===== config.mk =====
export PLATFORM = asap7
export DESIGN_NAME = fifo_rd_arbiter
export DESIGN_NICKNAME = d
export VERILOG_FILES = /design/src/rtl/fifo_arb_pkg.sv /design/src/rtl/arb_out_buf.sv /design/src/rtl/fifo_rd_arbiter.sv
export SDC_FILE = /design/constraint.sdc
export NUM_CORES = 1
export LEC_CHECK = 0
export BUFFER_PORTS_ARGS = -buffer_cell BUFx4_ASAP7_75t_R
export CAP_MARGIN = 30
export CORE_MARGIN = 1
export CORE_UTILIZATION = 55
export CORNER = TC
export DETAILED_ROUTE_END_ITERATION = 10
export PLACE_DENSITY_LB_ADDON = 0.2
export SYNTH_ARGS = -nofsm -noshare
export SYNTH_HDL_FRONTEND = slang
export SYNTH_SLANG_ARGS = --single-unit

===== constraint.sdc =====
# times in ps, capacitances in fF
create_clock -name clk -period 280 [get_ports clk]
set_input_delay 28 -clock clk [delete_from_list [all_inputs] [get_ports clk]]
set_output_delay 28 -clock clk [all_outputs]
set_load 2 [all_outputs]

===== src/rtl/fifo_arb_pkg.sv =====
// Shared types and helpers for the round-robin FIFO read arbiter.
package fifo_arb_pkg;

  typedef enum logic {IDLE, BURST} arb_state_e;

  localparam int unsigned MAX_PORTS = 16;
  localparam int unsigned IDX_WIDTH = $clog2(MAX_PORTS);

  typedef struct packed {
    logic                 found;
    logic [IDX_WIDTH-1:0] idx;
  } rr_pick_t;

  function automatic int unsigned src_width(input int unsigned nPorts);
    return (nPorts > 1) ? $clog2(nPorts) : 1;
  endfunction

  // First requesting index at or after ptr, wrapping modulo nPorts (any value 2..16).
  function automatic rr_pick_t next_rr_index(input logic [IDX_WIDTH-1:0] ptr,
                                             input logic [MAX_PORTS-1:0] req,
                                             input int unsigned          nPorts);
    rr_pick_t             pick;
    logic [IDX_WIDTH:0]   cand;
    logic [IDX_WIDTH:0]   limit;
    pick  = '0;
    limit = (IDX_WIDTH+1)'(nPorts);
    for (int k = MAX_PORTS - 1; k >= 0; k--) begin
      cand = {1'b0, ptr} + (IDX_WIDTH+1)'(k);
      if (cand >= limit) cand = cand - limit;
      if ((k < int'(nPorts)) && req[cand[IDX_WIDTH-1:0]]) begin
        pick.found = 1'b1;
        pick.idx   = cand[IDX_WIDTH-1:0];
      end
    end
    return pick;
  endfunction

endpackage


===== src/rtl/arb_out_buf.sv =====
// Two-entry {src, data} skid buffer presenting a valid/ready stream.
module arb_out_buf #(
  parameter int SRC_WIDTH  = 2,
  parameter int DATA_WIDTH = 8
) (
  input  logic                  clk_i,
  input  logic                  rst_ni,
  input  logic                  push_i,
  input  logic [SRC_WIDTH-1:0]  push_src_i,
  input  logic [DATA_WIDTH-1:0] push_data_i,
  input  logic                  ready_i,
  output logic                  valid_o,
  output logic [SRC_WIDTH-1:0]  src_o,
  output logic [DATA_WIDTH-1:0] data_o,
  output logic [1:0]            occ_o
);

  typedef struct packed {
    logic [SRC_WIDTH-1:0]  src;
    logic [DATA_WIDTH-1:0] data;
  } entry_t;

  entry_t     mem_q [2];
  logic       wrPtr_q;
  logic       rdPtr_q;
  logic [1:0] occ_q;
  logic       pop;
  logic       push;

  assign pop  = (occ_q != 2'd0) && ready_i;
  assign push = push_i && ((occ_q != 2'd2) || pop);

  always_ff @(posedge clk_i or negedge rst_ni) begin
    if (!rst_ni) begin
      mem_q[0] <= '0;
      mem_q[1] <= '0;
      wrPtr_q  <= 1'b0;
      rdPtr_q  <= 1'b0;
      occ_q    <= 2'd0;
    end else begin
      if (push) begin
        mem_q[wrPtr_q] <= {push_src_i, push_data_i};
        wrPtr_q        <= ~wrPtr_q;
      end
      if (pop) rdPtr_q <= ~rdPtr_q;
      if (push && !pop) occ_q <= occ_q + 2'd1;
      else if (pop && !push) occ_q <= occ_q - 2'd1;
    end
  end

  assign valid_o = (occ_q != 2'd0);
  assign src_o   = mem_q[rdPtr_q].src;
  assign data_o  = mem_q[rdPtr_q].data;
  assign occ_o   = occ_q;

endmodule


===== src/rtl/fifo_rd_arbiter.sv =====
// Round-robin, burst-capable read scheduler draining N FIFO read sides into one stream.
module fifo_rd_arbiter
  import fifo_arb_pkg::*;
#(
  parameter  int N_PORTS    = 4,
  parameter  int DATA_WIDTH = 8,
  parameter  int MAX_BURST  = 4,
  localparam int SRC_WIDTH  = src_width(N_PORTS),
  localparam int BW         = $clog2(MAX_BURST + 1)
) (
  input  logic                          clk,
  input  logic                          reset_n,
  input  logic [N_PORTS-1:0]            rempty,
  input  logic [N_PORTS*DATA_WIDTH-1:0] rdata,
  output logic [N_PORTS-1:0]            rden,
  output logic                          m_valid,
  input  logic                          m_ready,
  output logic [DATA_WIDTH-1:0]         m_data,
  output logic [SRC_WIDTH-1:0]          m_src
);

  arb_state_e                         state_q, state_d;
  logic [SRC_WIDTH-1:0]               ptr_q, ptr_d;
  logic [SRC_WIDTH-1:0]               grant_q, grant_d;
  logic [BW-1:0]                      burst_q, burst_d;
  logic                               inflight_q;
  logic [SRC_WIDTH-1:0]               inflightSrc_q;

  logic                               issue;
  logic [SRC_WIDTH-1:0]               issueIdx;
  logic [MAX_PORTS-1:0]               reqVec;
  rr_pick_t                           pick;
  logic [1:0]                         occ;
  logic                               pop;
  logic [2:0]                         committed;
  logic                               creditOk;
  logic [N_PORTS-1:0][DATA_WIDTH-1:0] rdataArr;
  logic [DATA_WIDTH-1:0]              pushData;

  function automatic logic [SRC_WIDTH-1:0] wrapInc(input logic [SRC_WIDTH-1:0] g);
    return (g == SRC_WIDTH'(N_PORTS - 1)) ? '0 : g + 1'b1;
  endfunction

  assign rdataArr = rdata;
  assign pushData = rdataArr[inflightSrc_q];
  assign pop      = m_valid && m_ready;

  // Credit counts the buffer level after this cycle's pop, so a full-rate stream keeps issuing.
  assign committed = 3'(occ) + 3'(inflight_q) - 3'(pop);
  assign creditOk  = (committed < 3'd2);

  always_comb begin
    reqVec              = '0;
    reqVec[N_PORTS-1:0] = ~rempty;
  end

  assign pick = next_rr_index(IDX_WIDTH'(ptr_q), reqVec, N_PORTS);

  always_ff @(posedge clk or negedge reset_n) begin
    if (!reset_n) begin
      state_q       <= IDLE;
      ptr_q         <= '0;
      grant_q       <= '0;
      burst_q       <= '0;
      inflight_q    <= 1'b0;
      inflightSrc_q <= '0;
    end else begin
      state_q       <= state_d;
      ptr_q         <= ptr_d;
      grant_q       <= grant_d;
      burst_q       <= burst_d;
      inflight_q    <= issue;
      inflightSrc_q <= issueIdx;
    end
  end

  always_comb begin
    state_d  = state_q;
    ptr_d    = ptr_q;
    grant_d  = grant_q;
    burst_d  = burst_q;
    issue    = 1'b0;
    issueIdx = grant_q;
    case (state_q)
      IDLE: begin
        if (pick.found && creditOk) begin
          issue    = 1'b1;
          issueIdx = SRC_WIDTH'(pick.idx);
          grant_d  = SRC_WIDTH'(pick.idx);
          if (MAX_BURST == 1) begin
            ptr_d   = wrapInc(SRC_WIDTH'(pick.idx));
            burst_d = '0;
          end else begin
            burst_d = BW'(1);
            state_d = BURST;
          end
        end
      end
      BURST: begin
        if (rempty[grant_q]) begin
          state_d = IDLE;
          ptr_d   = wrapInc(grant_q);
          burst_d = '0;
        end else if (creditOk) begin
          issue = 1'b1;
          // The issue that reaches MAX_BURST also releases the grant.
          if (burst_q == BW'(MAX_BURST - 1)) begin
            state_d = IDLE;
            ptr_d   = wrapInc(grant_q);
            burst_d = '0;
          end else begin
            burst_d = burst_q + 1'b1;
          end
        end
      end
      default: state_d = IDLE;
    endcase
  end

  always_comb begin
    rden = '0;
    if (issue && reset_n) rden[issueIdx] = 1'b1;
  end

  arb_out_buf #(
    .SRC_WIDTH (SRC_WIDTH),
    .DATA_WIDTH(DATA_WIDTH)
  ) u_out_buf (
    .clk_i      (clk),
    .rst_ni     (reset_n),
    .push_i     (inflight_q),
    .push_src_i (inflightSrc_q),
    .push_data_i(pushData),
    .ready_i    (m_ready),
    .valid_o    (m_valid),
    .src_o      (m_src),
    .data_o     (m_data),
    .occ_o      (occ)
  );

endmodule

# After elaboration in Yosys (flattened, before gate mapping)
# Index checks and enable logic that the tools add are counted.
# W data, S select, Z words.
word_totals:
  ff_bits: 33
  input_bits: 39
  output_inout_bits: 15
  word_cells: 118
op_classes:
  n_addsub: 13
  n_lt_le_gt_ge: 15
  eq_ne: 5
  muxes: 50
  n_bitwise: 6
  n_reduce_logical: 17
op_table:
  columns: ["cell", "count"]
  rows:
  - ["$mux W10", 4]
  - ["$bwmux W20", 1]
  - ["$lt A4 B5 Y1 const B", 4]
  - ["$mux W4", 5]
  - ["$mux W5", 4]
  - ["$bmux W1 S4", 4]
  - ["$bmux W8 S2", 1]
  - ["$mux W2", 8]
  - ["$mux W1", 12]
  - ["$mux W3", 4]
  - ["$sub A3 B3 Y4 const B", 3]
  - ["$demux W10 S1", 1]
  - ["$ge A3 B3 Y1 const B", 3]
  - ["$logic_and A1 B1 Y1", 8]
  - ["$mux W8", 1]
  - ["$reduce_bool A2 Y1", 4]
  - ["$add A2 B2 Y3 const B", 2]
  - ["$lt A2 B3 Y1 const B", 2]
  - ["$pmux W3 S2", 1]
  - ["$add A2 B1 Y2 const B", 2]
  - ["$ge A2 B2 Y1 const B", 2]
  - ["$ne A2 B2 Y1 const B", 2]
  - ["$not A1 Y2", 2]
  - ["$not A4 Y4", 1]
  - ["21 further kinds", 25]

# Logic depth before layout (Yosys ltp)
# Gate-level depths: netlist of run 1.
logic_depth:
  ltp_word: 17
  mapped_depth: 7
  mapped_depth_nobuf: 6

# Cells and area by module
# From an unflattened synthesis of run 1, not the netlist that was laid out.
unflattened:
  hier_cells: 267
  hier_area_um2: 33.942
by_module_without_submodules:
  columns: ["mod", "n_inst", "cells_per_inst", "area_each_um2", "seq_area_each_um2"]
  rows:
  - ["arb_out_buf", 1, 127, 18.415, 9.098]
  - ["fifo_rd_arbiter", 1, 140, 15.528, 3.412]

# Worst setup path after synthesis of run 1
# Ideal clock, no wire load.
synth_timing:
  path_type: "reg2out"
  start: "reg inflight_q"
  end: "out rden[2]"
  arrival_time_ps: 225.7
  required_ps: 252.0
  slack_ps: 26.3
  stages_incl_launch_ff: 7
  n_path_buf: 0
  path_cell_list: "DFFASRHQNx1 OA21x2 AO21x2 AO21x1 OA21x2 INVx4 AND3x2"
synth_via:
  elab_chain_cells: 11
  word_cells_on_any_way: 17
  cone_classes: "add/sub: 2; order compare: 3; mux: 9; reduce/logical: 3"
synth_rtl:
  columns: ["item", "line", "rtl"]
  rows:
  - ["start: declaration", "fifo_rd_arbiter.sv:26", "logic inflight_q;"]
  - ["start signal: assignment", "fifo_rd_arbiter.sv:72", "inflight_q <= issue;"]
  - ["$add A2 B1 Y3 (*)", "fifo_rd_arbiter.sv:49", "assign committed = 3'(occ) + 3'(inflight_q) - 3'(pop);"]
  - ["$sub A3 B1 Y3 (*)", "fifo_rd_arbiter.sv:49", null]
  - ["$lt A3 B2 Y1 (*)", "fifo_rd_arbiter.sv:50", "assign creditOk = (committed < 3'd2);"]
  - ["$logic_and A1 B1 Y1", "fifo_rd_arbiter.sv:86", "if (pick.found && creditOk) begin"]
  - ["$mux W2", null, null]
  - ["$mux W2", "fifo_rd_arbiter.sv:84", "case (state_q)"]
  - ["$lt A2 B3 Y1 (not written as such) / $ge A2 B1 Y1 (equally long branches)", "fifo_rd_arbiter.sv:122", "if (issue && reset_n) rden[issueIdx] = 1'b1;"]
  - ["$logic_and A1 B1 Y1 (not written as such)", "fifo_rd_arbiter.sv:122", null]
  - ["$mux W1 (not written as such)", "fifo_rd_arbiter.sv:122", null]
  - ["$demux W1 S2", "fifo_rd_arbiter.sv:122", null]
  - ["$mux W4 (*)", "fifo_rd_arbiter.sv:122", null]
  - ["end: declaration", "fifo_rd_arbiter.sv:15", "output logic [N_PORTS-1:0] rden,"]
# Mark *: on every way between the ends. The rest lies on a longest branch, timed or not.

# Worst setup path in the final report of run 1
layout_timing:
  start: "reg u_out_buf.occ_q[1] (netlist: u_out_buf.occ_o[1])"
  end: "out rden[3]"
layout_via:
  elab_chain_cells: 12
  word_cells_on_any_way: 19
  cone_classes: "add/sub: 2; order compare: 3; mux: 9; reduce/logical: 5"
layout_rtl:
  columns: ["item", "line", "rtl"]
  rows:
  - ["start: declaration", "arb_out_buf.sv:26", "logic [1:0] occ_q;"]
  - ["start signal: assignment", "arb_out_buf.sv:46", "if (push && !pop) occ_q <= occ_q + 2'd1;"]
  - ["start signal: assignment", "arb_out_buf.sv:47", "else if (pop && !push) occ_q <= occ_q - 2'd1;"]
  - ["branches (longest 2 deep; another with $add A2 B1 Y3)", null, null]
  - ["$sub A3 B1 Y3 (*)", "fifo_rd_arbiter.sv:49", null]
  - ["$lt A3 B2 Y1 (*)", "fifo_rd_arbiter.sv:50", null]
  - ["$logic_and A1 B1 Y1", "fifo_rd_arbiter.sv:86", null]
  - ["$mux W2", null, null]
  - ["$mux W2", "fifo_rd_arbiter.sv:84", null]
  - ["$lt A2 B3 Y1 (not written as such) / $ge A2 B1 Y1 (equally long branches)", "fifo_rd_arbiter.sv:122", null]
  - ["$logic_and A1 B1 Y1 (not written as such)", "fifo_rd_arbiter.sv:122", null]
  - ["$mux W1 (not written as such)", "fifo_rd_arbiter.sv:122", null]
  - ["$demux W1 S2", "fifo_rd_arbiter.sv:122", null]
  - ["$mux W4 (*)", "fifo_rd_arbiter.sv:122", null]
# Mark *: on every way between the ends.

==> flow_summary.ini, run 1 <==
[floorplan]
initial_core_util_pct = 57.6
pin_count = 54
fp.dieW_um = 9.57
die_area_um2 = 91.5
placement_rows = 27
die_h_um = 9.57
coreArea_um2 = 54.7

[placed_design]
dp_slack_ps = 10.2
io_buffers = 53
place_area_um2 = 39.7
dp_cells = 382
gp_congestion = 0.530
dp_hpwl_um = 445

[power]
max-vdd-ir-drop_v = 0.00572
p_leak_uw = 0.0314
powerDensity_nw_per_um2 = 27500
power.total_uw = 1130

[setup_path]
cp_data_arrival_time_ps = 290
cp.required_ps = 252
cp-start-kind = register
rrSetupSlack_ps = 3
r2r-end = u_out_buf.mem_q[3]
critPathCaptureType = output pin
worstSetupPathType = reg2out
cp_max_fo = 4
crit_end = rden[3]
startpoint = u_out_buf.occ_o[1]
rr_worst_depth = 7
r2r_start = grant_q[1]

[sta]
rsz0062_at_grt = yes
setup_viol = 4
finClkSkew_ps = 5.13
timing.slew.headroom_pct = 65.8
fin_crit_ps = 318
fin_tns_setup_ps = -151
fin_ws_ps = -37.8
fmax_mhz = 3150
hold_viol = 0
tightest_slew_ps = 109
min_period_over_period_pct = 113
drv_slew = 0

[clock_network]
cts_hold_buf = 0
insertion_delay_ps = 51
cts_tree = built
cts_made_buffers = 5
clockBufferDepth = 2
clk_pin_slew_ps = 32
root_buffer = BUFx2
clkSinkCount = 33
htreeDepth = 2

[route]
drcViolationCount = 0
drtIter0Drc = 37
via_per_inst = 6.12
ant_nets = 0
routedWlPerCell_um = 1.46
via_count = 2422
first_pass_iters = 2
drt_wl_total_um = 580

[final_layout]
area_delta_synth_final_pct = 31.1
diodes = 0
final_cell_mix = 50 x OA21x2, 49 x BUFx4, 37 x NAND2x1
drive_gt1_share_pct = 50.9
final_cell_count_no_fill = 396
nets = 380
fin_area_um2 = 41.3
final_common_cell = OA21x2

[yosys]
syn_area_per_cell_um2 = 0.128
syn-cell-area_um2 = 31.5
syn_inst = 246
ys_async_sr_fraction_pct = 100
ys.flop_type = DFFASRHQNx1
ys_warn_count = 1
synth_seq_cells = 33
ys_types = 29
yosysSeqAreaShare_pct = 39.7

[outcome]
violations = negative setup slack
status = finished, violations left

[global_routing]
globalRouteTotalUtil_pct = 8.26
grt_pass1_wl_um = 969
grt_max_degree = 34
grt_pass1_vias = 2213
grt_overflow = 0

[hold_path]
hold_path_class = in2async

[run]
maxCapViolations = 0
==> worst max-delay path, stage by stage, from the launching register on <==
cell and delay [ps]:
DFFASRHQNx1 71, AO21x1 31, AO21x2 32, AO21x1 23, OA21x2 24, INVx4 10, AND3x2 29, BUFx6f 17
==> cells by family after synthesis <==
kind of cell           synth area share (%)
AO/OA/AOI/OAI                          28.2
XOR/XNOR                               2.04
buffers and inverters                  7.59
flip-flops                             39.7
other                                 0.139
AND/OR/NAND/NOR                        22.3
==> routing by layer <==
layer / part of all wire [%] / vias up / global-route usage (%) / routed length [um]
M7: 0 / - / 0 / 0
M6: 0 / 0 / 0 / 0
M5: 4.0 / 0 / 3.07 / 23
M4: 12 / 28 / 3.67 / 72
M3: 47 / 155 / 16.1 / 275
M2: 36 / 1273 / 17.7 / 209
M1: - / 966 / - / -
==> area by class of cell <==
class | count | area (um2)
sequential | 33 | 12.5
clock buffer | 8 | 0.919
timing repair buffer | 70 | 7.04
tap | 54 | 1.57
multi-input combinational | 171 | 16.6
tie | 33 | 1.44
inverter | 27 | 1.25
fill | 289 | 13.4
==> flip-flops by register name, indices dropped and copies added (netlist names) <==
name,cells
u_out_buf.occ_o,2
burst_q,3
ptr_q,2
u_out_buf.mem_q,20
inflight_q,1
grant_q,2
state_q,1
u_out_buf.wrPtr_q,1
u_out_buf.rdPtr_q,1
==> cell usage after synthesis (all sizes together) (2+ instances only) <==
cell type,number,area [um2]
OA21,50,5.10
NAND2,37,3.24
DFFASRHQN,33,12.5
AO21,27,2.38
INV,27,1.25
AND2,19,1.66
BUF,14,1.14
OR2,11,0.962
AND3,5,0.481
OA211,4,0.467
NOR2,3,0.262
XNOR2,3,0.481
AO221,2,0.292
AOI21,2,0.233
==> report_power, final <==
part / internal [uW] / switching, uW / leakage (uW) / total [uW]
registers: 245 / 56.0 / 0.00600 / 301
clock network: 56.8 / 45.9 / 0.00113 / 103
logic: 413 / 317 / 0.0242 / 731
total: 715 / 419 / 0.0314 / 1130
==> metrics by stage <==
step                      hold WS (ps)  util (%)
after CTS                         9.30      75.2
after detailed placement          67.3      72.6
after global routing              8.66      75.5
after floorplan                   6.84         -
after global placement            66.1      72.6
final                             4.94      75.5
==> worst min path at each step <==
stage	slack, ps	start	endpoint	cells past startpoint
5_1_grt	9	reset_n	u_out_buf.mem_q[9]	2
3_5_place_dp	67	burst_q[2]	burst_q[2]	2
2_1_floorplan	7	reset_n	burst_q[0]	0
3_3_place_gp	66	burst_q[2]	burst_q[2]	2
6_report	5	reset_n	u_out_buf.mem_q[9]	2
4_1_cts	9	reset_n	u_out_buf.mem_q[13]	2
==> what timing repair did <==
action                                  4_1_cts  5_1_grt
setup buffers                                 4        2
endpoints found under the setup margin        4       17
pin swaps                                     7        4
resized for setup                             7        0
cloned                                        0        0
Power figures use the tool's default switching activity.
==> run 2, diff against run 1 <==
--- a/config.mk
+++ b/config.mk
@@ -7,8 +7,9 @@
 export LEC_CHECK = 0
 export BUFFER_PORTS_ARGS = -buffer_cell BUFx4_ASAP7_75t_R
 export CAP_MARGIN = 30
-export CORE_MARGIN = 1
-export CORE_UTILIZATION = 55
+export CELL_PAD_IN_SITES_DETAIL_PLACEMENT = 0
+export CELL_PAD_IN_SITES_GLOBAL_PLACEMENT = 1
+export CORE_UTILIZATION = 43
 export CORNER = TC
 export DETAILED_ROUTE_END_ITERATION = 10
 export PLACE_DENSITY_LB_ADDON = 0.2
==> run 2 against run 1 <==
Against the previous run: the run still ends with negative setup slack unresolved; largest cell class unchanged; via count shrank 5.5%; first-iteration DRC count is the same; combinational power shrank 1%; total power shrank 1.2%; critical path depth is the same.
==> flow_summary.ini, run 2 (synthesis gave the netlist of run 1 again) <==
[floorplan]
pin_count = 54
initial_core_util_pct = 44.1
placement_rows = 31
die_area_um2 = 111
fp.dieW_um = 10.6
die_h_um = 10.6
coreArea_um2 = 71.4

[sta]
timing.slew.headroom_pct = 67.6
finClkSkew_ps = 5.95
fin_ws_ps = -35.6
min_period_over_period_pct = 113
fmax_mhz = 3170
rsz0062_at_grt = yes
fin_crit_ps = 316
setup_viol = 4
drv_slew = 0
tightest_slew_ps = 104
hold_viol = 0

[global_routing]
grt_pass1_wl_um = 973
grt_overflow = 0
grt_max_degree = 34
grt_pass1_vias = 2247
globalRouteTotalUtil_pct = 6.66

[setup_path]
cp_max_fo = 4
rrSetupSlack_ps = 11
r2r-end = u_out_buf.mem_q[11]
r2r_start = grant_q[1]
worstSetupPathType = reg2out
cp_data_arrival_time_ps = 288
critPathCaptureType = output pin
rr_worst_depth = 7
cp-start-kind = register
cp.required_ps = 252

[route]
via_per_inst = 5.69
routedWlPerCell_um = 1.39
drtIter0Drc = 37
drt_wl_total_um = 560
via_count = 2288
first_pass_iters = 2
ant_nets = 0
drcViolationCount = 0

[final_layout]
fill_cells = 412
final_cell_mix = 50 x OA21x2, 49 x BUFx4, 37 x NAND2x1
fin_area_um2 = 41.4
diodes = 0
seq_area_um2 = 12.5
regMostFlops = u_out_buf.mem_q
final_common_cell = OA21x2
drive_gt1_share_pct = 51.2
area_delta_synth_final_pct = 31.4
reg.largest.list = u_out_buf.mem_q x20, burst_q x3
largest_reg_flops = 20
multi_input_area_um2 = 16.6
nets = 378

[clock_network]
clockBufferDepth = 2
clk_pin_slew_ps = 32
cts_hold_buf = 0
htreeDepth = 2
cts_tree = built
clkSinkCount = 33
cts_made_buffers = 5
insertion_delay_ps = 51
root_buffer = BUFx2

[placed_design]
dp_slack_ps = 2.36
place_area_um2 = 40.0
dp_hpwl_um = 443
gp_congestion = 0.525
io_buffers = 53

[power]
share_seq_of_total_power_pct = 26.9
combPwrFrac_pct = 64.4
powerDensity_nw_per_um2 = 27100
switchingPower_uw = 414
p_int_uw = 707
clkPwrFrac_pct = 8.7
p_sw_share_pct = 36.9
p_leak_uw = 0.0313
max-vdd-ir-drop_v = 0.00470

[outcome]
violations = negative setup slack
status = finished, violations left

[run]
maxCapViolations = 0

[hold_path]
hold_path_class = in2async
[run 2: changes by cell type in the layout (fill, tap and decap cells not counted)]
| cell | previous run | this run |
|---|---|---|
| BUFx6f | 3 | 4 |
| BUFx3 | 17 | 14 |
| INVx3 | 1 | 2 |
| BUFx8 | 2 | 0 |
| BUFx2 | 5 | 6 |
| BUFx10 | 1 | 2 |
| INVx1 | 25 | 23 |
| INVx2 | 0 | 1 |
[run 2: power by group through the flow]
stage          clock, uW  combinational [uW]  sequential (uW)
2_1_floorplan          0                 579              300
3_5_place_dp           0                 705              307
4_1_cts             98.5                 727              302
6_report            97.7                 722              301
3_3_place_gp           0                 702              306
5_1_grt              103                 759              307
[run 2: repair_timing]
| action | in CTS | in global routing |
|---|---|---|
| pin swaps | 10 | 4 |
| setup buffers | 4 | 0 |
| resized for setup | 8 | 2 |
| setup endpoints to repair | 12 | 11 |
[run 2: area by class of cell]
class                      count  share of cell area [%]
tie                           33                    3.49
multi-input combinational    171                    40.0
sequential                    33                    30.2
tap                           62                    4.37
inverter                      27                    3.13
timing repair buffer          68                    16.7
clock buffer                   8                    2.04
[run 2: how the worst max path moves through the flow]
stage                     startpoint                  end  slack (ps)  depth (start not counted)
after floorplan           inflight_q              rden[2]          26                          6
after global placement    grant_q[1]  u_out_buf.mem_q[11]           7                          6
after detailed placement  grant_q[1]   u_out_buf.mem_q[0]           2                          6
after CTS                 grant_q[1]              rden[0]         -37                          6
after global routing      grant_q[1]              rden[0]         -46                          6
final                     inflight_q              rden[3]         -36                          7
[run 2: layer usage]
metal / vias up / track usage [%] / wire (um)
M1: 962 / - / -
M2: 1191 / 15.9 / 242
M3: 110 / 11.8 / 243
M4: 25 / 2.77 / 51
M5: 0 / 2.43 / 22
M6: 0 / 0 / 0
M7: - / 0 / 0
[run 2: metrics by stage]
stage	utilization (%)	cells	setup TNS, ps	hold slack (ps)	power (uW)
after floorplan	-	278	0	6.84	880
after global placement	56.0	390	0	65.9	1010
after detailed placement	56.0	390	0	66.3	1010
after CTS	57.9	402	-148	10.4	1130
after global routing	58.0	402	-181	8.73	1170
final	58.0	402	-140	9.59	1120
[run 2: worst max-delay path, cell delays in order (launching register included)]
cell and delay [ps]:
DFFASRHQNx1 70, OA21x2 31, AO21x2 32, AO21x1 23
OA21x2 23, INVx3 10, AND3x2 29, BUFx6f 17
